**src/rtl/prisel.sv**
```systemverilog
// Registered fixed-priority selector: grants the lowest-index requester and
// steers payload/response between the granted port and one shared resource.
module prisel #(
    parameter int unsigned NumPorts = 4,
    parameter type         T        = logic,
    parameter type         O        = logic
) (
    input  logic                clk,
    input  logic                rst,
    input  logic                enable,
    input  logic [NumPorts-1:0] inb,
    output logic                valid,
    input  T                    ins [NumPorts],
    output T                    sel_i,
    output O                    outs [NumPorts],
    input  O                    sel_o
);

    logic [NumPorts-1:0] r_gnt;
    logic                r_valid;
    logic [NumPorts-1:0] w_pick;
    logic                w_found;
    T                    w_sel;

    // One-hot of the lowest set request bit, port 0 wins
    always_comb begin
        w_pick  = '0;
        w_found = 1'b0;
        for (int i = 0; i < int'(NumPorts); i++) begin
            if (inb[i] && !w_found) begin
                w_pick[i] = 1'b1;
                w_found   = 1'b1;
            end
        end
    end

    // Grant only moves while enable is high so the owner can keep the resource
    always_ff @(posedge clk) begin
        if (rst) begin
            r_gnt   <= '0;
            r_valid <= 1'b0;
        end else if (enable) begin
            r_gnt   <= w_pick;
            r_valid <= |inb;
        end
    end

    always_comb begin
        w_sel = '0;
        for (int k = 0; k < int'(NumPorts); k++) begin
            if (r_gnt[k]) begin
                w_sel = ins[k];
            end
        end
    end

    // Response reaches only the granted slot; everyone else sees zero
    always_comb begin
        for (int j = 0; j < int'(NumPorts); j++) begin
            outs[j] = '0;
            if (r_gnt[j]) begin
                outs[j] = sel_o;
            end
        end
    end

    assign sel_i = w_sel;
    assign valid = r_valid;

endmodule

```
**config.mk**
```make
export PLATFORM = ihp-sg13g2
export DESIGN_NAME = prisel
export DESIGN_NICKNAME = d
export VERILOG_FILES = /design/src/rtl/prisel.sv
export SDC_FILE = /design/constraint.sdc
export NUM_CORES = 1
export LEC_CHECK = 0
export BUFFER_PORTS_ARGS = -buffer_cell sg13g2_buf_4
export CAP_MARGIN = 0
export CORE_AREA = 18 18 81 84
export DETAILED_ROUTE_END_ITERATION = 16
export DIE_AREA = 0 0 99 102
export PLACE_DENSITY_LB_ADDON = 0.3
export SLEW_MARGIN = 20
export SYNTH_ARGS = -nofsm -noshare
export SYNTH_HDL_FRONTEND = slang
export SYNTH_SLANG_ARGS = --single-unit
```
**constraint.sdc**
```tcl
create_clock -name clk -period 0.8 [get_ports clk]
set_clock_uncertainty 0.1 [all_clocks]
set_input_delay 0.08 -clock clk [delete_from_list [all_inputs] [get_ports clk]]
set_output_delay 0.08 -clock clk [all_outputs]
set_load 0.03 [all_outputs]
```
After elaboration in Yosys (flattened, before gate mapping)

Index checks and enable logic that the tools add are counted.

Mux-type cells: 14
Reduce and logical (&&, ||, !) cells: 7

Operators with widths:

| cell                | number |
|---|---|
| $mux W1             | 14 |
| $reduce_or A4 Y1    | 1 |
| $logic_and A1 B1 Y1 | 3 |
| $logic_not A1 Y1    | 3 |

Logic and storage cells: 23
Register bits: 5
Output and inout bits: 6

Depth between registers and ports, before layout

Gate-level depths: netlist of the first run.

Depth in word-level cells: 10
Mapped depth: 3
Mapped depth without buffers: 3

Worst setup path before layout of the first run

OpenSTA, ideal clock, no wires.

Path kind: reg-to-output
Start: register r_gnt[0]
End: output sel_i
Required time: 0.620 ns
Slack: -0.079 ns
Cell stages (with the launch flop): 4
Arrival time: 0.699 ns
Path through: dfrbpq_1 nor2b_1 a22oi_1 a221oi_1

Longest elaborated chain between the ends: 4

Ends and longest elaborated chain:

| item                   | line | text |
|---|---|---|
| from (decl)            | 19   | `logic [NumPorts-1:0] r_gnt;` |
| from (signal assigned) | 43   | `r_gnt <= w_pick;` |
| $mux W1 (4 in series)  | 51   | `if (r_gnt[k]) begin` |
| to (decl)              | 14   | `output T sel_i,` |

No other way between the ends.

Final worst setup path of the first run

Same ends and word-level chain as after synthesis.

==> impl_metrics.ini, run 1 <==
[placed_design]
dp_hpwl_um = 1060
numPortBuffers = 17
gp_congestion = 0.472
place_ws_ns = 0.00801
place_area_sq_um = 813

[final_layout]
fillers = 292
multi_input_comb_area_sq_um = 245
drive_above_1_share_pct = 39.1
seq_area_sq_um = 249
layout_commonest_cell = buf_4
synthToLayoutAreaGrowth_pct = 66.1
final_net_count = 77
layout_common_cells = buf_4, inv_1, tiehi
stdcell_area_sq_um = 880
n_antenna_cell = 0

[setup_path]
critPathLaunchType = flip-flop
regToRegStartpoint = r_gnt[1]$_SDFFE_PP0P_
crit_type = flip-flop to output port
rr_worst_depth = 3
endpoint = sel_i
end_kind = output port
crit_fanout = 2
timing.rr.end = r_gnt[1]$_SDFFE_PP0P_
reg2reg_slack_ns = 0.17
critPathLaunch = r_gnt[0]$_SDFFE_PP0P_
arrival_ns = 0.77
required_ns = 0.62

[routing]
initialDrtViolationCount = 14
wl_per_cell_um = 19.1
drc = 0
via_per_inst = 4.86
metal2_length_um = 498
firstDrtPassIters = 2
wl_metal3_um = 725
dr_wl_metal4_um = 0
detail-route-antenna-nets = 0
vias = 311
drt-total-wl_um = 1220

[cts]
clkTransAtPathRegs_ns = 0.03
clockBufferDepth = 2
htree_levels = 1
cts_tree = built
cts-root-buf = buf_2
clock_sinks = 5
insertion_delay_ns = 0.14
cts_made_buffers = 3

[logic_synthesis]
synth_area_leaders = dfrbpq_1, a21oi_1, and2_1
yosys_register_bits = 5
synth_top_area_share_pct = 46.2
syn_inst = 36
syn_area_per_cell_sq_um = 14.7
synth_top_cell_by_area = dfrbpq_1
yosysSeqAreaShare_pct = 46.2
synth_area_sq_um = 530
synth.distinct_cells = 18
ys_warn_count = 1

[die]
die_y_um = 102
rows = 17
pin_count = 18
die_x_um = 99
core-area_sq_um = 4010
dieArea_sq_um = 10100
start_util_pct = 13.2
nWellTaps = 0

[global_routing]
grt_pass1_wl_um = 1890
grt_pass1_vias = 371
grt_use_total_pct = 1.74
grt_max_degree = 9
overflow = 0
antenna_found_initial = 0

[timing]
tightest_slew_ns = 0.128
hold_violations = 0
fin_crit_sh_pct = 119
setup-violations-final = 1
drv_slew = 0
holdWs_ns = 0.0243
period_minus_slack_ns = 0.950
rsz0062_at_grt = true
setup_ws_ns = -0.150
max_freq_mhz = 1050
drv_fanout = 0
relSlewSlack_pct = 94.9

[status]
outcome = complete, but fails checks
failed_checks = setup timing

[power]
power_density_nw_per_um2 = 663
leakagePower_nw = 200
ir_drop_mv = 2.72

[hold_path]
hold_class = primary input to flip-flop

[run]
maxCapViolations = 0
[worst min-delay path by stage]
stage	start	cells after the start	to	slack, ns
2_1_floorplan	rst	1	r_gnt[0]$_SDFFE_PP0P_	0.03
3_3_place_gp	rst	2	r_gnt[2]$_SDFFE_PP0P_	0.12
3_5_place_dp	rst	2	r_gnt[2]$_SDFFE_PP0P_	0.13
4_1_cts	inb[0]	3	r_gnt[0]$_SDFFE_PP0P_	0.02
5_1_grt	inb[2]	3	r_gnt[2]$_SDFFE_PP0P_	0.02
6_report	inb[0]	3	r_gnt[0]$_SDFFE_PP0P_	0.02
[synth_stat cells]
library cell / number
a21oi_1: 4
a221oi_1: 1
a22oi_1: 1
and2_1: 4
and4_1: 1
buf_4: 1
dfrbpq_1: 5
inv_1: 4
nand2_1: 1
nand2b_1: 4
nand3_1: 1
nand3b_1: 1
nand4_1: 1
nor2_1: 2
nor2_2: 1
nor2b_1: 1
nor3_1: 2
tiehi: 1
[final cells by class]
type	count	share of cell area, %
clock inverters	1	0.619
clock buffers	3	3.09
repair buffers	21	33.6
multi-input cells	25	27.8
tie cells	5	4.12
flip-flops and latches	5	28.2
inverters	4	2.47
[registers in the layout, summed over array words and instances, names as in the netlist]
name and cells:
r_gnt 4, valid 1
[metrics by stage]
| stage | total power, W | utilization (%) | std cells | setup TNS [ns] |
|---|---|---|---|---|
| 2_1_floorplan | 0.000392 | - | 40 | -0.0626 |
| 3_3_place_gp | 0.000444 | 20.3 | 59 | 0 |
| 3_5_place_dp | 0.000444 | 20.3 | 59 | 0 |
| 4_1_cts | 0.000585 | 21.5 | 64 | -0.165 |
| 5_1_grt | 0.000607 | 21.9 | 64 | -0.248 |
| 6_report | 0.000583 | 21.9 | 64 | -0.150 |
[cells by family (layout without fill, tap and decap cells)]
logic type / after synthesis / count (layout) / share of synthesized area (%)
other: 1 / 5 / 1.37
DFF: 5 / 5 / 46.2
buffers and inverters: 5 / 29 / 6.85
and+or+nand+nor: 19 / 19 / 33.9
AOI/OAI and AO/OA: 6 / 6 / 11.6
[metal layers]
layer   part of all wire (%)  track usage (%)  vias up
Metal1                     -                -      174
Metal4                     0                0        0
Metal3                    59             3.46        0
Metal5                     0                0        -
Metal2                    41             3.48      137
[power breakdown]
part	internal (W)	switching [W]
registers	0.000350	0.00000369
logic	0.0000554	0.0000382
clock network	0.0000771	0.0000587
[timing repair]
action                                  CTS  global route
hold buffers                              1             0
endpoints found under the setup margin    2             4
resized for setup                         0             5
pin swaps                                 0             1
endpoints found under the hold margin     5             0
setup buffers                             0             1
[worst max-delay path, cell delays in order (launching register included)]
cell and delay, ns:
dfrbpq_1 0.18, nor2b_2 0.10, a22oi_1 0.05, a221oi_1 0.15
buf_4 0.15
No activity file was read; power rests on OpenSTA's default activity.
==> run 2: changes to the inputs <==
==> constraint.sdc (replaced) <==
create_clock -name clk -period 0.8 [get_ports clk]
set_clock_uncertainty 0.1 [all_clocks]
set_input_delay 0.04 -clock clk [delete_from_list [all_inputs] [get_ports clk]]
set_output_delay 0.04 -clock clk [all_outputs]
set_load 0.03 [all_outputs]
==> run 2 against run 1 <==
Net effect:
- the run still ends with setup timing unresolved
- critical path depth did not move
- global-route usage rose by 0.31 points
- combinational power rose by 15%
- sequential cell count did not move
- power rose by 3.6%
- worst hold slack got worse by 0.018 ns
- die area did not move
- cell area rose by 8.2%
- fmax rose by 3.3%
- critical path type unchanged
- largest power group unchanged
- highest routed layer unchanged
==> impl_metrics.ini, run 2 (same netlist as run 1, synthesis figures left out) <==
[setup_path]
arrival_ns = 0.78
required_ns = 0.66
end_kind = output port
path_cells = nor2b_1 -> a22oi_1 -> a221oi_1 -> buf_4
cp.depth = 4
timing.rr.end = r_gnt[0]$_SDFFE_PP0P_
crit_type = flip-flop to output port
regToRegStartpoint = r_gnt[0]$_SDFFE_PP0P_
reg2reg_slack_ns = 0.19
cp_num_buf_inv = 1
crit_fanout = 2
critPathLaunchType = flip-flop
slowest_stage = dfrbpq_1
endpoint = sel_i
rr_worst_depth = 3
cpLargestDelayFamily = compound AO/OA/AOI/OAI gates
critPathLaunch = r_gnt[0]$_SDFFE_PP0P_
slowest_delay_ns = 0.18

[die]
rows = 17
nWellTaps = 0
start_util_pct = 13.2
pin_count = 18
die_x_um = 99
dieArea_sq_um = 10100
core-area_sq_um = 4010
die_y_um = 102

[hold_path]
whs_path_depth = 3
hold_class = primary input to flip-flop

[global_routing]
grt_max_degree = 8
grt_pass1_wl_um = 2090
grt_pass1_vias = 364
antenna_found_initial = 0
grt_use_total_pct = 2.05
overflow = 0

[timing]
period_minus_slack_ns = 0.920
setup_ws_ns = -0.120
setup-violations-final = 1
drv_slew = 0
rsz0062_at_grt = true
holdWs_ns = 0.00585
max_freq_mhz = 1090
relSlewSlack_pct = 94.7
fin_crit_sh_pct = 115
tightest_slew_ns = 0.132
hold_violations = 0
drv_fanout = 0

[status]
outcome = complete, but fails checks
failed_checks = setup timing

[cts]
cts_made_buffers = 3
clkTransAtPathRegs_ns = 0.03
cts_resized = 0
cts_tree = built
cts-root-buf = buf_2
clock_sinks = 5
htree_levels = 1
cts_setup_buffers = 0
insertion_delay_ns = 0.14
clockBufferDepth = 2

[power]
p_sw_w = 0.000109
sw_frac_of_total_pct = 18.1
intPower_w = 0.000494
seqPwrFrac_pct = 58.3
combPwrFrac_pct = 17.9
power_density_nw_per_um2 = 634
ir_drop_mv = 2.03
pwr-share-clk_pct = 23.8
leakagePower_nw = 196

[final_layout]
n_antenna_cell = 0
drive_above_1_share_pct = 30.4
synthToLayoutAreaGrowth_pct = 79.8
largest_register_ffs = 4
layout_commonest_cell = buf_4
layout_common_cells = buf_4, dlygate4sd3_1, inv_1, dfrbpq_1, tiehi
final_net_count = 82
regMostFlops = r_gnt
stdcell_area_sq_um = 953

[run]
maxCapViolations = 0

[placed_design]
dp_hpwl_um = 1040
numPortBuffers = 17
place_area_sq_um = 806
gp_congestion = 0.465
place_ws_ns = 0.0506

[routing]
wl_per_cell_um = 18.9
via_per_inst = 4.67
detail-route-antenna-nets = 0
firstDrtPassIters = 2
drc = 0
vias = 322
initialDrtViolationCount = 19
drt-total-wl_um = 1300
-- run 2: how the worst min path moves through the flow --
stage	startpoint	to	slack [ns]
finish	enable	r_gnt[1]$_SDFFE_PP0P_	0.006
global route	enable	r_gnt[1]$_SDFFE_PP0P_	0.03
CTS	enable	r_gnt[1]$_SDFFE_PP0P_	0.003
detailed placement	rst	r_gnt[2]$_SDFFE_PP0P_	0.09
global placement	rst	r_gnt[2]$_SDFFE_PP0P_	0.08
floorplan	rst	r_gnt[0]$_SDFFE_PP0P_	-0.007
-- run 2: layer usage --
metal	wire length (um)	global-route usage, %	vias up
Metal5	0	0	-
Metal4	0	0	0
Metal3	702	3.49	0
Metal2	601	4.84	136
Metal1	-	-	186
-- run 2: timing repair --
| item | 4_1_cts | 5_1_grt |
|---|---|---|
| endpoints found under the hold margin | 5 | 0 |
| pin swaps | 0 | 0 |
| hold buffers | 7 | 0 |
| setup endpoints to repair | 1 | 1 |
-- run 2: final cells by class --
cell class | instances | area, sq um
timing repair buffer | 26 | 376
clock inverter | 1 | 5.44
tie | 5 | 36.3
inverter | 4 | 21.8
sequential | 5 | 245
clock buffer | 3 | 27.2
fill | 288 | 3060
multi-input combinational | 25 | 241
-- run 2: worst min-delay path, cell delays in order --
cell and delay [ns]:
buf_4 0.07, nand3b_1 0.05, a21oi_1 0.06
-- run 2: metrics by stage --
| step | TNS [ns] | cells | utilization (%) | total power [W] |
|---|---|---|---|---|
| 6_report | -0.120 | 69 | 23.8 | 0.000604 |
| 5_1_grt | -0.151 | 69 | 23.8 | 0.000630 |
| 4_1_cts | -0.116 | 69 | 23.8 | 0.000607 |
| 3_5_place_dp | 0 | 58 | 20.1 | 0.000444 |
| 3_3_place_gp | 0 | 58 | 20.1 | 0.000444 |
| 2_1_floorplan | -0.0226 | 40 | - | 0.000392 |
-- run 2: power by group through the flow --
stage	registers, W	logic, W	clock network [W]
floorplan	0.000359	0.0000336	0
global placement	0.000356	0.0000878	0
detailed placement	0.000356	0.0000879	0
CTS	0.000352	0.000108	0.000146
global route	0.000353	0.000117	0.000160
finish	0.000352	0.000108	0.000143
==> run 3: changes to the inputs <==
--- a/config.mk
+++ b/config.mk
@@ -11,6 +11,7 @@
 export DETAILED_ROUTE_END_ITERATION = 16
 export DIE_AREA = 0 0 99 102
 export PLACE_DENSITY_LB_ADDON = 0.3
+export RECOVER_POWER = 25
 export SLEW_MARGIN = 20
 export SYNTH_ARGS = -nofsm -noshare
 export SYNTH_HDL_FRONTEND = slang
==> run 3 against run 2 <==
Net effect:
- the flow still finishes with violations (setup timing)
- fmax about the same
- die area unchanged
- utilization down 0.36 points
- clock power about the same
- via count up 0.62%
- sequential cell count unchanged
- sequential power about the same
- sequential share of layout area up 0.40 points
- register-to-register slack about the same
- worst setup slack about the same
- critical path type unchanged
- largest cell class unchanged
- highest routed layer unchanged
==> impl_metrics.ini, run 3 (same netlist as run 1, synthesis figures left out) <==
[status]
outcome = complete, but fails checks
failed_checks = setup timing

[setup_path]
crit_fanout = 2
critPathLaunchType = flip-flop
timing.rr.end = r_gnt[0]$_SDFFE_PP0P_
rr_worst_depth = 3
regToRegStartpoint = r_gnt[0]$_SDFFE_PP0P_
required_ns = 0.66
end_kind = output port
arrival_ns = 0.78
reg2reg_slack_ns = 0.19
crit_type = flip-flop to output port

[cts]
cts_resized = 0
cts_tree = built
clock_sinks = 5
clkTransAtPathRegs_ns = 0.04
cts_setup_buffers = 0
cts-root-buf = buf_2
clockBufferDepth = 2
htree_levels = 1
cts_made_buffers = 3
insertion_delay_ns = 0.14

[global_routing]
grt_pass1_wl_um = 2090
grt_use_total_pct = 2.05
grt_pass1_vias = 364
antenna_found_initial = 0
overflow = 0
grt_max_degree = 8

[die]
die_x_um = 99
start_util_pct = 13.2
core-area_sq_um = 4010
rows = 17
die_y_um = 102
nWellTaps = 0
pin_count = 18
dieArea_sq_um = 10100

[power]
power_density_nw_per_um2 = 639
leakagePower_nw = 197
power.total_w = 0.000600
ir_drop_mv = 2.02

[final_layout]
seq_area_sq_um = 245
multi_input_comb_area_sq_um = 241
regMostFlops = r_gnt
largest_register_ffs = 4
layout_commonest_cell = buf_4
final_net_count = 82
drive_above_1_share_pct = 27.5
fillers = 288
layout_common_cells = buf_4, dlygate4sd3_1, inv_1, dfrbpq_1, tiehi
synthToLayoutAreaGrowth_pct = 77.1
n_antenna_cell = 0

[placed_design]
gp_congestion = 0.465
place_ws_ns = 0.0506
numPortBuffers = 17
dp_hpwl_um = 1040

[timing]
holdWs_ns = 0.0238
setup-violations-final = 2
drv_slew = 0
rsz0062_at_grt = true
drv_fanout = 0
period_minus_slack_ns = 0.920
setup_tns_ns = -0.129
fin_crit_sh_pct = 115
hold_violations = 0
setup_ws_ns = -0.120
relSlewSlack_pct = 94.4
tightest_slew_ns = 0.139
max_freq_mhz = 1090

[hold_path]
whs_path_depth = 4
hold_class = primary input to flip-flop
holdCritStartpoint = inb[1]
min_to = r_gnt[2]$_SDFFE_PP0P_

[run]
maxCapViolations = 0

[routing]
detail-route-antenna-nets = 0
wl_per_cell_um = 18.9
initialDrtViolationCount = 19
vias = 324
firstDrtPassIters = 2
via_per_inst = 4.70
drc = 0
drt-total-wl_um = 1300
## run 3: cell count changes in the layout (fill, tap and decap cells not counted)
cell	delta
buf_4	-2
buf_1	+2
## run 3: report_power, final
part	switching [W]	internal, W
logic	0.0000395	0.0000645
registers	0.00000355	0.000349
clock network	0.0000661	0.0000773
total	0.000109	0.000490
## run 3: layout make-up
class	instances	area share [%]
inverters	4	2.32
flip-flops and latches	5	26.1
repair buffers	26	38.5
clock inverters	1	0.580
clock buffers	3	2.90
multi-input cells	25	25.7
tie cells	5	3.87
## run 3: worst max-delay path: stages (launching register included)
cell	delay (ns)
dfrbpq_1	0.18
nor2b_1	0.10
a22oi_1	0.06
a221oi_1	0.15
buf_4	0.15
## run 3: worst max-delay path by stage
| stage | end | cells past startpoint | from |
|---|---|---|---|
| 2_1_floorplan | sel_i | 3 | r_gnt[0]$_SDFFE_PP0P_ |
| 3_3_place_gp | sel_i | 4 | r_gnt[0]$_SDFFE_PP0P_ |
| 3_5_place_dp | sel_i | 4 | r_gnt[0]$_SDFFE_PP0P_ |
| 4_1_cts | sel_i | 4 | r_gnt[0]$_SDFFE_PP0P_ |
| 5_1_grt | sel_i | 4 | r_gnt[0]$_SDFFE_PP0P_ |
| 6_report | sel_i | 4 | r_gnt[0]$_SDFFE_PP0P_ |
## run 3: per-layer routing
metal	GRT usage, %	up-vias	routed length, um
Metal3	3.49	0	704
Metal2	4.84	138	597
Metal5	0	-	0
Metal4	0	0	0
Metal1	-	186	-
## run 3: stage by stage
step	utilization, %	std cells	area (sq um)
4_1_cts	23.8	69	953
3_5_place_dp	20.1	58	806
6_report	23.4	69	938
5_1_grt	23.4	69	938
3_3_place_gp	20.1	58	806
2_1_floorplan	-	40	559
## run 3: what timing repair did
| item | in CTS | in global routing |
|---|---|---|
| endpoints found under the setup margin | 1 | 1 |
| pin swaps | 0 | 0 |
| endpoints found under the hold margin | 5 | 0 |
| hold buffers | 7 | 0 |
